==> src/rtl/debounce_bank.sv <==
// debounce_bank: multi-channel switch debouncer.
// One shared sample-tick prescaler drives an array of independent lanes. Each
// lane synchronises its raw input, qualifies level changes with a
// consecutive-disagreement counter, and emits press/release/auto-repeat strobes.

// ---------------------------------------------------------------------------
// debounce_lane: one channel. All outputs are registered.
// ---------------------------------------------------------------------------
module debounce_lane #(
  parameter int STABLE_COUNT = 20,
  parameter int REPEAT_DELAY = 0,
  parameter int REPEAT_RATE  = 100
) (
  input  logic clk_i,
  input  logic rst_i,
  input  logic tick_i,
  input  logic sw_i,
  output logic level_o,
  output logic press_o,
  output logic release_o,
  output logic rpt_o
);

  localparam int              SW        = $clog2(STABLE_COUNT + 1);
  localparam logic [SW-1:0]   STAB_LAST = SW'(STABLE_COUNT - 1);

  logic          s1_q, s2_q;
  logic [SW-1:0] stab_q, stab_d;
  logic          level_q, level_d;
  logic          press_q, press_d;
  logic          rel_q, rel_d;

  // Two-flop synchroniser; only s2_q is trusted downstream.
  always_ff @(posedge clk_i or posedge rst_i) begin
    if (rst_i) begin
      s1_q <= 1'b0;
      s2_q <= 1'b0;
    end else begin
      s1_q <= sw_i;
      s2_q <= s1_q;
    end
  end

  // Qualification: any agreeing tick restarts the count, so only an unbroken
  // run of STABLE_COUNT disagreeing ticks moves the level.
  always_comb begin
    stab_d  = stab_q;
    level_d = level_q;
    press_d = 1'b0;
    rel_d   = 1'b0;
    if (tick_i) begin
      if (s2_q == level_q) begin
        stab_d = '0;
      end else if (stab_q == STAB_LAST) begin
        stab_d  = '0;
        level_d = s2_q;
        press_d = s2_q;
        rel_d   = ~s2_q;
      end else begin
        stab_d = stab_q + 1'b1;
      end
    end
  end

  // Level, stability counter and edge strobes.
  always_ff @(posedge clk_i or posedge rst_i) begin
    if (rst_i) begin
      stab_q  <= '0;
      level_q <= 1'b0;
      press_q <= 1'b0;
      rel_q   <= 1'b0;
    end else begin
      stab_q  <= stab_d;
      level_q <= level_d;
      press_q <= press_d;
      rel_q   <= rel_d;
    end
  end

  assign level_o   = level_q;
  assign press_o   = press_q;
  assign release_o = rel_q;

  if (REPEAT_DELAY > 0) begin : g_rpt
    // hold_q counts held ticks up to REPEAT_DELAY and then parks there (never
    // wraps); from then on phase_q spaces the repeats REPEAT_RATE ticks apart.
    localparam int            HW        = $clog2(REPEAT_DELAY + 1);
    localparam int            RW        = $clog2(REPEAT_RATE + 1);
    localparam logic [HW-1:0] HOLD_LAST = HW'(REPEAT_DELAY - 1);
    localparam logic [HW-1:0] HOLD_MAX  = HW'(REPEAT_DELAY);
    localparam logic [RW-1:0] RATE_LAST = RW'(REPEAT_RATE - 1);

    logic [HW-1:0] hold_q, hold_d;
    logic [RW-1:0] phase_q, phase_d;
    logic          rpt_q, rpt_d;

    // Hold/phase next state. Cleared while released and on the release tick,
    // so press and rpt can never coincide and a re-press starts from zero.
    always_comb begin
      hold_d  = hold_q;
      phase_d = phase_q;
      rpt_d   = 1'b0;
      if (!level_q || rel_d) begin
        hold_d  = '0;
        phase_d = '0;
      end else if (tick_i) begin
        if (hold_q == HOLD_LAST) begin
          hold_d = HOLD_MAX;
          rpt_d  = 1'b1;
        end else if (hold_q != HOLD_MAX) begin
          hold_d = hold_q + 1'b1;
        end else if (phase_q == RATE_LAST) begin
          phase_d = '0;
          rpt_d   = 1'b1;
        end else begin
          phase_d = phase_q + 1'b1;
        end
      end
    end

    // Auto-repeat state and strobe register.
    always_ff @(posedge clk_i or posedge rst_i) begin
      if (rst_i) begin
        hold_q  <= '0;
        phase_q <= '0;
        rpt_q   <= 1'b0;
      end else begin
        hold_q  <= hold_d;
        phase_q <= phase_d;
        rpt_q   <= rpt_d;
      end
    end

    assign rpt_o = rpt_q;
  end else begin : g_no_rpt
    assign rpt_o = 1'b0;
  end

endmodule

// ---------------------------------------------------------------------------
// debounce_bank: shared prescaler plus CHANNELS lanes.
// ---------------------------------------------------------------------------
module debounce_bank #(
  parameter int CHANNELS     = 4,
  parameter int SAMPLE_DIV   = 10,
  parameter int STABLE_COUNT = 20,
  parameter int REPEAT_DELAY = 0,
  parameter int REPEAT_RATE  = 100
) (
  input  logic                clk_i,
  input  logic                rst_i,
  input  logic [CHANNELS-1:0] sw_in_i,
  output logic [CHANNELS-1:0] level_o,
  output logic [CHANNELS-1:0] press_o,
  output logic [CHANNELS-1:0] release_o,
  output logic [CHANNELS-1:0] rpt_o
);

  localparam int            DW       = $clog2(SAMPLE_DIV + 1);
  localparam logic [DW-1:0] DIV_LAST = DW'(SAMPLE_DIV - 1);

  logic [DW-1:0] div_cnt_q, div_cnt_d;
  logic          tick;

  // tick is high for the single clock in which the prescaler sits at its
  // last count; with SAMPLE_DIV=1 that is every clock.
  assign tick      = (div_cnt_q == DIV_LAST);
  assign div_cnt_d = tick ? '0 : div_cnt_q + 1'b1;

  // Free-running sample prescaler shared by all lanes.
  always_ff @(posedge clk_i or posedge rst_i) begin
    if (rst_i) div_cnt_q <= '0;
    else       div_cnt_q <= div_cnt_d;
  end

  for (genvar g = 0; g < CHANNELS; g++) begin : g_lane
    debounce_lane #(
      .STABLE_COUNT(STABLE_COUNT),
      .REPEAT_DELAY(REPEAT_DELAY),
      .REPEAT_RATE (REPEAT_RATE)
    ) u_lane (
      .clk_i    (clk_i),
      .rst_i    (rst_i),
      .tick_i   (tick),
      .sw_i     (sw_in_i[g]),
      .level_o  (level_o[g]),
      .press_o  (press_o[g]),
      .release_o(release_o[g]),
      .rpt_o    (rpt_o[g])
    );
  end

endmodule
==> config.mk <==
export PLATFORM = asap7
export DESIGN_NAME = debounce_bank
export DESIGN_NICKNAME = d
export VERILOG_FILES = /design/src/rtl/debounce_bank.sv
export SDC_FILE = /design/constraint.sdc
export NUM_CORES = 1
export LEC_CHECK = 0
export ABC_CLOCK_PERIOD_IN_PS = 410
export BUFFER_PORTS_ARGS = -buffer_cell BUFx2_ASAP7_75t_R
export CAP_MARGIN = 40
export CORE_ASPECT_RATIO = 2
export CORE_UTILIZATION = 40
export CORNER = WC
export DETAILED_ROUTE_END_ITERATION = 8
export GPL_ROUTABILITY_DRIVEN = 0
export HOLD_SLACK_MARGIN = 10.0
export PLACE_DENSITY = 0.65
export SLEW_MARGIN = 20
export SYNTH_ARGS = -nofsm -noshare
export SYNTH_HDL_FRONTEND = slang
export SYNTH_HIERARCHICAL = 1
export SYNTH_MINIMUM_KEEP_SIZE = 0
export SYNTH_SLANG_ARGS = --single-unit
==> constraint.sdc <==
# times in ps, capacitances in fF
create_clock -name clk_i -period 410 [get_ports clk_i]
set_input_delay 61.5 -clock clk_i [delete_from_list [all_inputs] [get_ports clk_i]]
set_output_delay 61.5 -clock clk_i [all_outputs]
set_load 2 [all_outputs]
==> run_results.csv <==
group,metric,value,unit
critical_path,cp.required,462,ps
power_and_ir_drop,irDropWorstVdd,1.20,mV
run,maxCapViolCount,0,
power_and_ir_drop,p_leak,407,nW
global_routing,overflow,0,
critical_path,slowest_stage,"DFFASRHQNx1",
route,dr.pass1.iters,2,
synthesis,yosys-top-cells-area,"DFFASRHQNx1 (51%), INVx1 (6.5%), XNOR2x2 (6.4%)",
floorplanning,die_area,123,µm²
critical_path,crit_family,"simple AND/OR/NAND/NOR gates",
timing,worst_hold_slack,21.7,ps
synthesis,ys_ff_latch,44,
clock_network,h-tree-depth,2,
timing,relSlewSlack,58.1,%
power_and_ir_drop,p_int,98.5,µW
global_routing,grt_pass1_wl,807,µm
clock_network,clockBufferDepth,2,
timing,period_needed,394,ps
timing,slew_viol_final,0,
clock_network,cts_tree,"built",
synthesis,postSynthCellCount,219,
floorplanning,start_util,41.3,%
place,dp.final_hpwl,378,µm
timing,setup_tns,0,ps
critical_path,rrSetupSlack,16,ps
floorplanning,core_area,78.5,µm²
clock_network,cts_sinks,44,
timing,hold_violations,0,
timing,finalSetupViolations,0,
cells_and_area,n_fill_cell,433,
critical_path,startpoint_type,"register",
clock_network,cts_made_buffers,5,
critical_path,path_class,"register to register",
timing,clock_skew,5.57,ps
critical_path,cp_num_buf_inv,3,
timing,rsz0062_at_grt,"no",
route,drt-total-wl,477,µm
route,vias_per_cell,4.95,
synthesis,yosys_warnings,36,
critical_path,r2r_start,"div_cnt_q[3]",
synthesis,yosysSeqAreaShare,51.4,%
power_and_ir_drop,pwr-share-clk,40.7,%
synthesis,synth.largest_area_cell,"DFFASRHQNx1",
critical_path,r2r_end,"g_lane[0].u_lane/stab_q[2]",
critical_path,end_kind,"register",
outcome,outcome,"finished, final reports clean",
power_and_ir_drop,power_switching_share,30.1,%
route,ant_nets,0,
synthesis,syn_area,32.4,µm²
cells_and_area,syn2layout_area_growth,22.7,%
place,io_buffer_count,17,
timing,period_share,96.0,%
route,avgRoutedWirePerCell,1.23,µm
global_routing,grt_max_degree,15,
global_routing,grt_pass1_vias,1827,
critical_path,r2r_cells,7,
route,drc,0,
clock_network,clock_latency,82,ps
floorplanning,num_rows,46,
clock_network,cts-root-buf,"BUFx4",
floorplanning,fp.dieH,14.7,µm
floorplanning,die_x,8.37,µm
floorplanning,pin_count,22,
critical_path,worstPathMaxFanout,12,
power_and_ir_drop,p_comb_share,11.2,%
critical_path,cp.arrival,445,ps
timing,tightest_slew,134,ps
cells_and_area,num_antenna_cells,0,
timing,max_freq,2.54,GHz
power_and_ir_drop,power_switching,42.5,µW
power_and_ir_drop,power.density,3560,mW/mm²
synthesis,synth_cell_types,22,
cells_and_area,layout-drive-gt1-share,37.0,%
synthesis,avgSynthCellArea,0.148,µm²
hold_path,hp-class,"primary input to asynchronous set/reset pin",
power_and_ir_drop,p_seq_share,48.1,%
critical_path,max_stage_delay,104,ps
clock_network,path_clk_slew,37,ps
synthesis,yosysTopAreaCellShare,51.4,%
critical_path,cp_cell_sequence,"INVx1 -> AND4x2 -> BUFx6f -> INVx2 -> OR3x1 -> XNOR2x1 -> AOI211x1",
global_routing,grt_usage,5.29,%
route,drt_iter0_drc,16,
route,vias,1926,
cells_and_area,fin_nets,302,
==> layout by cell type, fill, tap and decap left out, types with 2 or more instances in the layout <==
cell,synthesis,layout
AND2x2,21,21
AND3x1,17,17
AND4x2,5,5
AND5x2,4,4
AO21x1,9,9
AOI211x1,4,4
BUFx2,4,37
BUFx4,0,5
BUFx6f,4,2
DFFASRHQNx1,44,44
INVx1,48,48
INVx2,5,5
NAND2x1,8,8
OA21x2,12,12
OR3x1,4,4
TIEHIx1,5,44
TIELOx1,4,4
XNOR2x1,4,4
XNOR2x2,13,13
==> metrics by stage <==
step	cell area (µm²)	util, %	std cells	worst slack, ps	power [mW]
6_report	39.8	50.7	389	16.3	0.141
5_1_grt	39.8	50.7	389	1.42	0.147
4_1_cts	39.2	49.9	381	11.5	0.143
3_5_place_dp	37.7	48.0	364	14.5	0.0846
3_3_place_gp	37.7	48.0	364	20.9	0.0845
2_1_floorplan	34.1	-	258	16.7	0.0829
==> kinds of logic after synthesis <==
| kind of cell | after synthesis | synth area share [%] |
|---|---|---|
| AO/OA/AOI/OAI | 28 | 9.53 |
| XOR/XNOR | 17 | 8.59 |
| buffers and inverters | 61 | 10.1 |
| flip-flops | 44 | 51.4 |
| other | 9 | 1.21 |
| AND/OR/NAND/NOR | 60 | 19.2 |
==> cell type report <==
type / count / area [µm²] / share of cell area, %
Clock buffer: 7 / 0.758 / 1.91
Clock inverter: 1 / 0.0875 / 0.220
Inverter: 53 / 2.39 / 6.01
Multi-Input combinational cell: 105 / 12.1 / 30.4
Sequential cell: 44 / 16.7 / 41.9
Tap cell: 92 / 2.68 / 6.74
Tie cell: 48 / 2.10 / 5.28
Timing Repair Buffer: 39 / 3.00 / 7.55
==> cell usage after synthesis, drive strengths merged <==
| library cell | count |
|---|---|
| INV | 53 |
| AND3 | 17 |
| AND4 | 5 |
| NOR2 | 1 |
| BUF | 8 |
| AND2 | 21 |
| XNOR2 | 17 |
| TIEHI | 5 |
| AND5 | 4 |
| OA21 | 12 |
| OR3 | 4 |
| AOI211 | 4 |
| DFFASRHQN | 44 |
| OA211 | 1 |
| NAND2 | 8 |
| AO21 | 10 |
| TIELO | 4 |
| AO221 | 1 |
==> registers in the layout (all words and copies together), names as in the netlist <==
signal / count
g_lane.u_lane/stab_q: 20
g_lane.u_lane/s2_q: 4
g_lane.u_lane/s1_q: 4
div_cnt_q: 4
g_lane.u_lane/press_o: 4
g_lane.u_lane/level_o: 4
g_lane.u_lane/release_o: 4
==> routing by layer <==
| metal | track usage [%] | wire length, µm | vias to the layer above |
|---|---|---|---|
| M1 | - | - | 763 |
| M2 | 9.56 | 162 | 1085 |
| M3 | 11.8 | 266 | 67 |
| M4 | 2.17 | 37 | 11 |
| M5 | 2.18 | 10 | 0 |
| M6 | 0 | 0 | 0 |
| M7 | 0 | 0 | - |
==> worst min-delay path, cell delays in order <==
cell   delay, ps
BUFx2         23
BUFx2         34
INVx1         30
==> power groups by stage <==
stage               combinational [mW]  sequential [mW]  clock [mW]
detailed placement              0.0147           0.0699           0
global placement                0.0146           0.0699           0
CTS                             0.0159           0.0680      0.0593
finish                          0.0159           0.0680      0.0576
floorplan                       0.0133           0.0696           0
global route                    0.0171           0.0682      0.0622
==> what timing repair did <==
action                                  CTS  global route
hold endpoints to repair                  8             0
setup buffers                             0             8
resized for setup                         0             0
hold buffers                              9             0
endpoints found under the setup margin    0             3
==> worst max-delay path by stage <==
stage	slack (ps)	to	cells past startpoint	from
after floorplan	17	g_lane[0].u_lane/stab_q[2]	7	div_cnt_q[0]
after global placement	21	g_lane[3].u_lane/stab_q[2]	7	div_cnt_q[3]
after detailed placement	14	g_lane[2].u_lane/stab_q[2]	7	div_cnt_q[3]
after CTS	12	g_lane[0].u_lane/stab_q[2]	7	div_cnt_q[3]
after global routing	1	g_lane[0].u_lane/stab_q[2]	7	div_cnt_q[3]
final	16	g_lane[0].u_lane/stab_q[2]	7	div_cnt_q[3]
Power figures use the tool's default switching activity.
